$ cat config.mk
export PLATFORM = asap7
export DESIGN_NAME = addsub_pipe_flat
export DESIGN_NICKNAME = d
export VERILOG_FILES = /design/src/rtl/addsub_pipe_if.sv /design/src/rtl/addsub_pipe.sv /design/src/flat_wrapper.sv
export SDC_FILE = /design/constraint.sdc
export NUM_CORES = 1
export LEC_CHECK = 0
export BUFFER_PORTS_ARGS = -buffer_cell BUFx2_ASAP7_75t_R
export CAP_MARGIN = 20
export CORE_MARGIN = 1.2
export CORE_UTILIZATION = 45
export CORNER = BC
export CTS_CLUSTER_DIAMETER = 20
export CTS_CLUSTER_SIZE = 10
export DETAILED_ROUTE_END_ITERATION = 6
export GPL_ROUTABILITY_DRIVEN = 0
export PLACE_DENSITY = 0.72
export SYNTH_ARGS = -nofsm -noshare
export SYNTH_HDL_FRONTEND = slang
export SYNTH_SLANG_ARGS = --single-unit
export TNS_END_PERCENT = 20
$ cat constraint.sdc
# times in ps, capacitances in fF
create_clock -name clk -period 575 [get_ports clk]
set_clock_uncertainty 5 [all_clocks]
set_input_delay 86.25 -clock clk [delete_from_list [all_inputs] [get_ports clk]]
set_output_delay 86.25 -clock clk [all_outputs]
set_load 1 [all_outputs]
$ cat src/rtl/addsub_pipe_if.sv
// addsub_pipe_if: valid/ready operand and result bundle for addsub_pipe.
interface addsub_pipe_if #(parameter int WIDTH = 16);
    logic             in_valid;
    logic             in_ready;
    logic [WIDTH-1:0] in_a;
    logic [WIDTH-1:0] in_b;
    logic             in_cin;
    logic             in_ctrl;
    logic             out_valid;
    logic             out_ready;
    logic [WIDTH-1:0] out_o;
    logic             out_cout;
    logic             out_ovf;

    modport master(output in_valid, in_a, in_b, in_cin, in_ctrl, out_ready,
                   input in_ready, out_valid, out_o, out_cout, out_ovf);
    modport slave(input in_valid, in_a, in_b, in_cin, in_ctrl, out_ready,
                  output in_ready, out_valid, out_o, out_cout, out_ovf);
endinterface

$ cat src/rtl/addsub_pipe.sv
// addsub_pipe: pipelined controlled add/subtract with a valid/ready handshake.
// Operand a is inverted up front; each stage resolves one CHUNK of the carry chain.
module addsub_pipe #(
    parameter int WIDTH = 16,
    parameter int CHUNK = 4
) (
    input logic          clk,
    input logic          rst_n,
    addsub_pipe_if.slave bus
);
    localparam int STAGES = (WIDTH + CHUNK - 1) / CHUNK;

    logic [STAGES-1:0] rv;
    logic [STAGES-1:0] ld;
    logic [WIDTH-1:0]  ra [STAGES];
    logic [WIDTH-1:0]  rb [STAGES];
    logic [WIDTH-1:0]  rr [STAGES];
    logic              rc [STAGES];
    logic              rovf;
    logic [WIDTH-1:0]  sa [STAGES];
    logic [WIDTH-1:0]  sb [STAGES];
    logic [WIDTH-1:0]  sr [STAGES];
    logic [WIDTH-1:0]  nr [STAGES];
    logic              sc [STAGES];
    logic              sv [STAGES];
    logic              nc [STAGES];

    for (genvar k = 0; k < STAGES; k++) begin : g
        localparam int LO = k * CHUNK;
        localparam int N  = (k == STAGES - 1) ? WIDTH - LO : CHUNK;
        logic [N:0] s;
        if (k == 0) begin : g_src
            assign sa[k] = bus.in_a ^ {WIDTH{bus.in_ctrl}};
            assign sb[k] = bus.in_b;
            assign sr[k] = '0;
            assign sc[k] = bus.in_cin ^ bus.in_ctrl;
            assign sv[k] = bus.in_valid;
        end else begin : g_src
            assign sa[k] = ra[k-1];
            assign sb[k] = rb[k-1];
            assign sr[k] = rr[k-1];
            assign sc[k] = rc[k-1];
            assign sv[k] = rv[k-1];
        end
        assign s     = {1'b0, sa[k][LO +: N]} + {1'b0, sb[k][LO +: N]} + {{N{1'b0}}, sc[k]};
        assign nr[k] = sr[k] | (WIDTH'(s[N-1:0]) << LO);
        assign nc[k] = s[N];
        // a stage can load unless it and every stage after it is full and the sink stalls
        assign ld[k] = bus.out_ready | ~&rv[STAGES-1:k];
    end

    always_ff @(posedge clk) begin
        if (!rst_n) begin
            rv   <= '0;
            rovf <= 1'b0;
            for (int k = 0; k < STAGES; k++) begin
                ra[k] <= '0;
                rb[k] <= '0;
                rr[k] <= '0;
                rc[k] <= 1'b0;
            end
        end else begin
            for (int k = 0; k < STAGES; k++) begin
                if (ld[k]) begin
                    rv[k] <= sv[k];
                    ra[k] <= sa[k];
                    rb[k] <= sb[k];
                    rr[k] <= nr[k];
                    rc[k] <= nc[k];
                end
            end
            // carry into the MSB equals a ^ b ^ sum at that bit
            if (ld[STAGES-1])
                rovf <= sa[STAGES-1][WIDTH-1] ^ sb[STAGES-1][WIDTH-1] ^ nr[STAGES-1][WIDTH-1] ^ nc[STAGES-1];
        end
    end

    assign bus.in_ready  = ld[0];
    assign bus.out_valid = rv[STAGES-1];
    assign bus.out_o     = rr[STAGES-1];
    assign bus.out_cout  = rc[STAGES-1];
    assign bus.out_ovf   = rovf;
endmodule

$ cat src/flat_wrapper.sv
// flat-port wrapper written by rule: the top's interface ports become plain ports
module addsub_pipe_flat 
#(
    parameter int WIDTH = 16,
    parameter int CHUNK = 4
)
  (clk, rst_n, bus_in_valid, bus_in_a, bus_in_b, bus_in_cin, bus_in_ctrl, bus_out_ready, bus_in_ready, bus_out_valid, bus_out_o, bus_out_cout, bus_out_ovf);
  addsub_pipe_if #(.WIDTH(WIDTH)) bus_i ();
  input logic clk;
  input logic rst_n;
  input wire logic [$bits(bus_i.in_valid)-1:0] bus_in_valid;
  input wire logic [$bits(bus_i.in_a)-1:0] bus_in_a;
  input wire logic [$bits(bus_i.in_b)-1:0] bus_in_b;
  input wire logic [$bits(bus_i.in_cin)-1:0] bus_in_cin;
  input wire logic [$bits(bus_i.in_ctrl)-1:0] bus_in_ctrl;
  input wire logic [$bits(bus_i.out_ready)-1:0] bus_out_ready;
  output wire logic [$bits(bus_i.in_ready)-1:0] bus_in_ready;
  output wire logic [$bits(bus_i.out_valid)-1:0] bus_out_valid;
  output wire logic [$bits(bus_i.out_o)-1:0] bus_out_o;
  output wire logic [$bits(bus_i.out_cout)-1:0] bus_out_cout;
  output wire logic [$bits(bus_i.out_ovf)-1:0] bus_out_ovf;
  assign bus_i.in_valid = bus_in_valid;
  assign bus_i.in_a = bus_in_a;
  assign bus_i.in_b = bus_in_b;
  assign bus_i.in_cin = bus_in_cin;
  assign bus_i.in_ctrl = bus_in_ctrl;
  assign bus_i.out_ready = bus_out_ready;
  assign bus_in_ready = bus_i.in_ready;
  assign bus_out_valid = bus_i.out_valid;
  assign bus_out_o = bus_i.out_o;
  assign bus_out_cout = bus_i.out_cout;
  assign bus_out_ovf = bus_i.out_ovf;
  addsub_pipe #(.WIDTH(WIDTH), .CHUNK(CHUNK)) u_core (.clk(clk), .rst_n(rst_n), .bus(bus_i));
endmodule
-- Yosys cells after proc, flatten, opt, wreduce, memory -nomap -nowiden
Memory sizes are Yosys's and may differ from the RTL's.
Index checks and enable logic that the tools add are counted.
- reductions and logical operators: 7
- muxes and demuxes: 29
- bitwise logic cells: 28
- $add $sub $neg: 8
- operators with widths (kind ; count):
    two-way mux 16 bit ; 12
    adder 4 x 4 -> 5 bit ; 4
    adder 5 x 1 -> 5 bit ; 4
    OR 1 bit ; 20
    two-way mux 1 bit ; 17
    OR 16 x 12 -> 16 bit ; 1
    OR 16 bit ; 1
    OR 16 x 8 -> 16 bit ; 1
    bitwise XOR 16 bit ; 1
    logical NOT 1 bit ; 4
    AND reduction 4 bit ; 1
    bitwise XOR 1 bit ; 4
    AND reduction 3 bit ; 1
    AND reduction 2 bit ; 1
- logic and storage cells: 81
- memories: 4
- bits of input ports: 38
- register bits after elaboration: 5
- output and inout port bits: 20
- RAM bits: 196
- memories (memory ; depth ; bits a word ; read ports ; clocked after memory_dff ; wr ports ; line ; source):
    u_core.ra ; 4 ; 16 ; 3 ; 0 ; 4 ; addsub_pipe.sv:15 ; logic [WIDTH-1:0] ra [STAGES];
    u_core.rb ; 4 ; 16 ; 3 ; 0 ; 4 ; addsub_pipe.sv:16 ; logic [WIDTH-1:0] rb [STAGES];
    u_core.rr ; 4 ; 16 ; 4 ; 0 ; 4 ; addsub_pipe.sv:17 ; logic [WIDTH-1:0] rr [STAGES];
    u_core.rc ; 4 ; 1 ; 4 ; 0 ; 4 ; addsub_pipe.sv:18 ; logic rc [STAGES];

-- Longest topological paths before layout
Gate-level depths: netlist of the first run.
- depth in word-level cells: 7
- mapped depth: 9
- gate-level depth less buffers: 9

-- Least setup slack after synthesis of the first run
No wires, ideal clock.
- kind: input -> register
- start point: in bus_in_ctrl
- end point: mem u_core.rr[0][3]
- slack: 246.4 ps
- cell stages on the path: 9
- buffers on the path: 2
- required time: 556.3 ps
- setup time: 13.7 ps
- data arrival time: 309.9 ps
- cells stage by stage: BUFx2 > BUFx2 > XOR2x2 > FAx1 > FAx1 > FAx1 > XNOR2x2 > XNOR2x2 > OAI22x1
- RTL lines (item ; line ; source):
    start: declaration ; flat_wrapper.sv:15 ; input wire logic [$bits(bus_i.in_ctrl)-1:0] bus_in_ctrl;
    end: declaration ; addsub_pipe.sv:17 ;

-- Final worst setup path of the first run
- start point: in bus_out_ready
- end point: out bus_in_ready
- longest elaborated chain between the ends: 1
- ends and longest elaborated chain (item ; line ; source):
    start: declaration ; flat_wrapper.sv:16 ; input wire logic [$bits(bus_i.out_ready)-1:0] bus_out_ready;
    OR 1 bit ; addsub_pipe.sv:49 ; assign ld[k] = bus.out_ready | ~&rv[STAGES-1:k];
    end: declaration ; flat_wrapper.sv:17 ; output wire logic [$bits(bus_i.in_ready)-1:0] bus_in_ready;
Every way passes these cells.

==> impl_metrics.tcl, run 1 <==
set metrics [dict create \
    outcome "completed" \
    p_leak_nw 34.68 \
    min_to "u_core.rb[0][29]" \
    arrival_ps 205 \
    path_buf_inv 2 \
    finalInstanceArea_um2 62.45 \
    postSynth.asyncResetShare 0 \
    drc 0 \
    drv_cap 0 \
    clkPwrFrac 0.304 \
    path_class "primary input to primary output" \
    r2r_setup_slack_ps 324 \
    num_rows 40 \
    crit_path_frequent_cell "BUFx2" \
    clk_pin_slew_worst_paths_ps 19 \
    p_comb_frac 0.119 \
    fp.dieArea_um2 183.8 \
    hp-class "flop to flop" \
    ys_ff_latch 97 \
    synth_cell_types 26 \
    setup_viol 0 \
    cts_tree "done" \
    fp.dieW_um 13.56 \
    reg2reg_depth 6 \
    cp-end-kind "primary output" \
    grt_pass1_vias 2927 \
    synth_most_common_cell "DFFHQNx1" \
    hp-start "u_core.rb[0][13]" \
    syn_area_per_cell_um2 0.1648 \
    max-vdd-ir-drop_mv 3.099 \
    worstSkewPairLatency_ps 48 \
    syn_area_um2 56.02 \
    grt_pass1_wl_um 1337 \
    hold_viol 0 \
    syn-num-nets 390 \
    ys.flop_type "DFFHQNx1" \
    port-buffer-count 57 \
    num_io_pins 58 \
    wl_um 785 \
    cp_max_fo 19 \
    cts-hold-fix-buffers 0 \
    drive_above_1_share 0.2941 \
    cts_setup_buffers 0 \
    cts_root_buffer "BUFx4" \
    syn_to_final_growth_pct 11.48 \
    cp.required_ps 484 \
    synth_common_cells "DFFHQNx1, OAI22x1, INVx1" \
    track_usage 0.05543 \
    post-place-ws_ps 247.6 \
    wl_m3_um 344 \
    crit_family "simple AND/OR/NAND/NOR gates" \
    post-route-min-period_ps 295.9 \
    ctsResizeCount 0 \
    synth_top_area_share 0.5049 \
    m4_length_um 69 \
    grt_max_degree 26 \
    hpwl_um 627.4 \
    m2_length_um 339 \
    startpoint_type "primary input" \
    finalCritPeriodShare 0.5146 \
    slew_headroom 0.3482 \
    synthCells 340 \
    core_um2 119.6 \
    setup_ws_ps 279.1 \
    place_inst 456 \
    slew_violations 0 \
    total_power_uw 500.7 \
    slowest_delay_ps 37 \
    holdPathStages 1 \
    diodes 0 \
    grt_overflow 0 \
    fin_hold_ws_ps 28.70 \
    stdcell_count 471 \
    synth-seq-area-share 0.5049 \
    postRouteAntennaNets 0 \
    start_util 0.4685 \
    fin_util 0.5223 \
    cts_buffer_depth 2 \
    cts_made_buffers 9 \
    wire_per_inst_um 1.667 \
    cpMaxStageDelayCell "OR4x1" \
    sequentialPowerShare 0.577 \
    swShare 0.2437 \
    p_per_area_nw_per_um2 8019 \
    reg2reg_to "u_core.rb[0][26]" \
    viasPerCell 6.374 \
    path_cells "BUFx2 > OR4x1 > OR2x2 > BUFx2" \
    r2r_start "u_core.rv[3]" \
    switchingPower_uw 122.0 \
    fin_nets 437 \
    placedInstanceArea_um2 60.68 \
    tns_ps 0 \
    first_pass_iters 4 \
    fmax_mhz 3380 \
    p_int_uw 378.7 \
    cts_max_level 3 \
    yosysTopAreaCell "DFFHQNx1" \
    cts_sinks 97 \
    first_iter_violations 82 \
    yosysWarningCount 1 \
    num_vias 3002 \
    die_y_um 13.56 \
    rsz0062_at_grt "false" \
    worst_slew_pin_slew_ps 208.6 \
    synth_area_leaders "DFFHQNx1, OAI22x1, XNOR2x2" \
]
## cell type report
class                   instances  area [um^2]
inverters                      57        2.508
repair buffers                 59        4.593
clock buffers                  14        1.691
clock inverters                 1      0.07290
multi-input cells             163        22.96
well taps                      80        2.333
flip-flops and latches         97        28.29
fillers                       584        57.11
## placed cells by master (no fill, tap or decap), drive strengths merged, types with 2 or more instances in the layout
cell    instances
MAJ             6
OR2             6
INV            58
BUF            73
DFFHQN         97
OAI22          76
XOR2            9
NAND2           5
FA             12
OAI21           2
AO21            3
AOI21           2
OR3             4
AO32           16
XNOR2          16
## sequential cells by signal, summed over array words and instances, names as in the netlist
signal / count
u_core.rr: 40
u_core.ra: 24
u_core.rb: 24
u_core.rc: 4
u_core.rv: 4
u_core.bus.out_ovf: 1
## worst max-delay path by stage
stage / startpoint / to / slack (ps) / cells past startpoint
2_1_floorplan: bus_in_ctrl / u_core.rr[0][3] / 246 / 9
3_3_place_gp: rst_n / u_core.rb[0][26] / 217 / 5
3_5_place_dp: rst_n / u_core.ra[0][28] / 248 / 7
4_1_cts: bus_out_ready / bus_in_ready / 281 / 4
5_1_grt: u_core.rv[2] / bus_in_ready / 275 / 3
6_report: bus_out_ready / bus_in_ready / 279 / 4
## kinds of logic after synthesis
logic type,share of synthesized area
simple gates,0.03227
flops,0.5049
buf+inv,0.08511
compound gates,0.2483
fa+ha+maj,0.05778
xor+xnor,0.07158
## layer usage
layer / track usage / vias up / share of wire
M4: 0.02712 / 26 / 0.088
M7: 0 / - / 0
M5: 0.02318 / 0 / 0.041
M1: - / 1237 / -
M2: 0.1298 / 1627 / 0.43
M6: 0 / 0 / 0
M3: 0.09507 / 112 / 0.44
## power by group through the flow
| stage | logic [mW] | registers (mW) | clock network [mW] |
|---|---|---|---|
| 6_report | 0.0597 | 0.289 | 0.152 |
| 5_1_grt | 0.0626 | 0.290 | 0.161 |
| 4_1_cts | 0.0602 | 0.289 | 0.153 |
| 3_5_place_dp | 0.0602 | 0.299 | 0 |
| 3_3_place_gp | 0.0593 | 0.298 | 0 |
| 2_1_floorplan | 0.0494 | 0.297 | 0 |
(Power assumes the default switching activity.)
==> inputs of run 2 (changes only) <==
- clock period: 575 -> 300 ps (I/O delays scaled with it)
==> run 2 against run 1 <==
Compared with the run above:
- worst hold slack lost 24 ps
- non-clock buffer count grew 4
- die area is the same
- final cell count grew 1.1%
- sequential share of layout area shrank 0.23 points
- largest cell class unchanged
- highest routed layer unchanged
==> impl_metrics.tcl, run 2 (synthesized netlist as in run 1, its figures left out) <==
set metrics [dict create \
    sequentialPowerShare 0.561 \
    outcome "completed" \
    layout_commonest_cell "DFFHQNx1" \
    die_y_um 13.56 \
    rsz0062_at_grt "false" \
    cts_setup_buffers 0 \
    largestRegisters "u_core.rr x40, u_core.ra x24, u_core.rb x24" \
    viasPerCell 6.332 \
    p_per_area_nw_per_um2 15730 \
    wl_um 796 \
    path_class "flop to primary output" \
    worst_slew_pin_slew_ps 125.5 \
    hpwl_um 614.8 \
    diodes 0 \
    first_iter_violations 57 \
    multi_input_area_um2 22.96 \
    cp.required_ps 250 \
    top_register "u_core.rr" \
    drive_above_1_share 0.3030 \
    busiest_layer "M2" \
    hold_viol 0 \
    finalCritPeriodShare 0.8394 \
    p_int_uw 750.9 \
    cp_max_fo 19 \
    num_rows 40 \
    slew_violations 0 \
    cp-end-kind "primary output" \
    cts_max_level 3 \
    drc 0 \
    ctsResizeCount 0 \
    wire_per_inst_um 1.672 \
    fp.dieW_um 13.56 \
    startpoint_type "flop" \
    start_util 0.4685 \
    grt_overflow 0 \
    p_leak_nw 34.39 \
    syn_to_final_growth_pct 12.05 \
    post-place-ws_ps 36.10 \
    fin_nets 441 \
    drv_cap 0 \
    cts_sinks 97 \
    p_comb_frac 0.117 \
    core_um2 119.6 \
    layout.filler_cells 585 \
    max-vdd-ir-drop_mv 5.527 \
    cts-hold-fix-buffers 0 \
    cts_buffer_depth 2 \
    clkPwrFrac 0.322 \
    cts_made_buffers 9 \
    largest_reg_flops 40 \
    num_io_pins 58 \
    fmax_mhz 3971 \
    grt_max_degree 27 \
    clk_pin_slew_worst_paths_ps 20 \
    port-buffer-count 57 \
    cts_tree "done" \
    use_m2 0.1229 \
    slew_headroom 0.6079 \
    tns_ps 0 \
    worstSkewPairLatency_ps 48 \
    cts_root_buffer "BUFx4" \
    arrival_ps 202 \
    track_usage 0.05502 \
    m4_usage 0.02100 \
    postRouteAntennaNets 0 \
    total_power_uw 987.1 \
    grt_pass1_vias 2925 \
    use_m3 0.1004 \
    post-route-min-period_ps 251.8 \
    num_vias 3014 \
    setup_ws_ps 48.17 \
    regArea_um2 28.29 \
    fin_util 0.5250 \
    first_pass_iters 4 \
    swShare 0.2393 \
    setup_viol 0 \
    layout_common_cells "DFFHQNx1, OAI22x1, BUFx2" \
    hp-class "primary input to flop" \
    fp.dieArea_um2 183.8 \
    switchingPower_uw 236.2 \
    grt_pass1_wl_um 1318 \
]
==> run 2: cell types whose count changed in the layout (fill, tap and decap cells not counted) <==
cell    before  now
BUFx10       1    0
INVx3        1    0
BUFx3        0    6
BUFx2       58   59
==> run 2: worst max-delay path: stages, from the launching register on <==
cell	delay (ps)
DFFHQNx1	48
OR4x1	39
OR2x2	39
BUFx2	23
==> run 2: metal layers <==
layer  wire length [um]  part of all wire  vias to the layer above
M5                   34             0.043                        0
M7                    0                 0                        -
M6                    0                 0                        0
M1                    -                 -                     1245
M3                  348              0.44                      110
M2                  349              0.44                     1628
M4                   64             0.080                       31
==> run 2: final timing paths <==
path	start	to	slack (ps)	cells after the start
setup / recovery	u_core.rv[2]	bus_in_ready	48	3
hold / removal	bus_in_b[5]	u_core.rb[0][5]	4	2
setup reg to reg	u_core.rb[0][44]	u_core.rr[3][15]	73	8
hold reg to reg	u_core.rb[0][14]	u_core.rb[0][30]	29	1
==> run 2: cell type report <==
| class | count | area share |
|---|---|---|
| tap | 80 | 0.03717 |
| sequential | 97 | 0.4506 |
| multi-input combinational | 163 | 0.3659 |
| clock buffer | 16 | 0.03182 |
| timing repair buffer | 63 | 0.07456 |
| inverter | 57 | 0.03995 |
==> run 2: metrics by stage <==
stage	hold WS, ps	std cells	area, um^2
2_1_floorplan	29.04	340	56.02
3_3_place_gp	30.07	460	60.77
3_5_place_dp	30.34	460	60.77
4_1_cts	3.410	476	62.77
5_1_grt	2.174	476	62.77
6_report	4.225	476	62.77
==> run 2: power groups by stage <==
stage                     clock, mW  sequential, mW  combinational [mW]
final                         0.318           0.554               0.115
after CTS                     0.321           0.554               0.116
after global routing          0.334           0.555               0.121
after global placement            0           0.572               0.115
after detailed placement          0           0.572               0.116
after floorplan                   0           0.569              0.0947
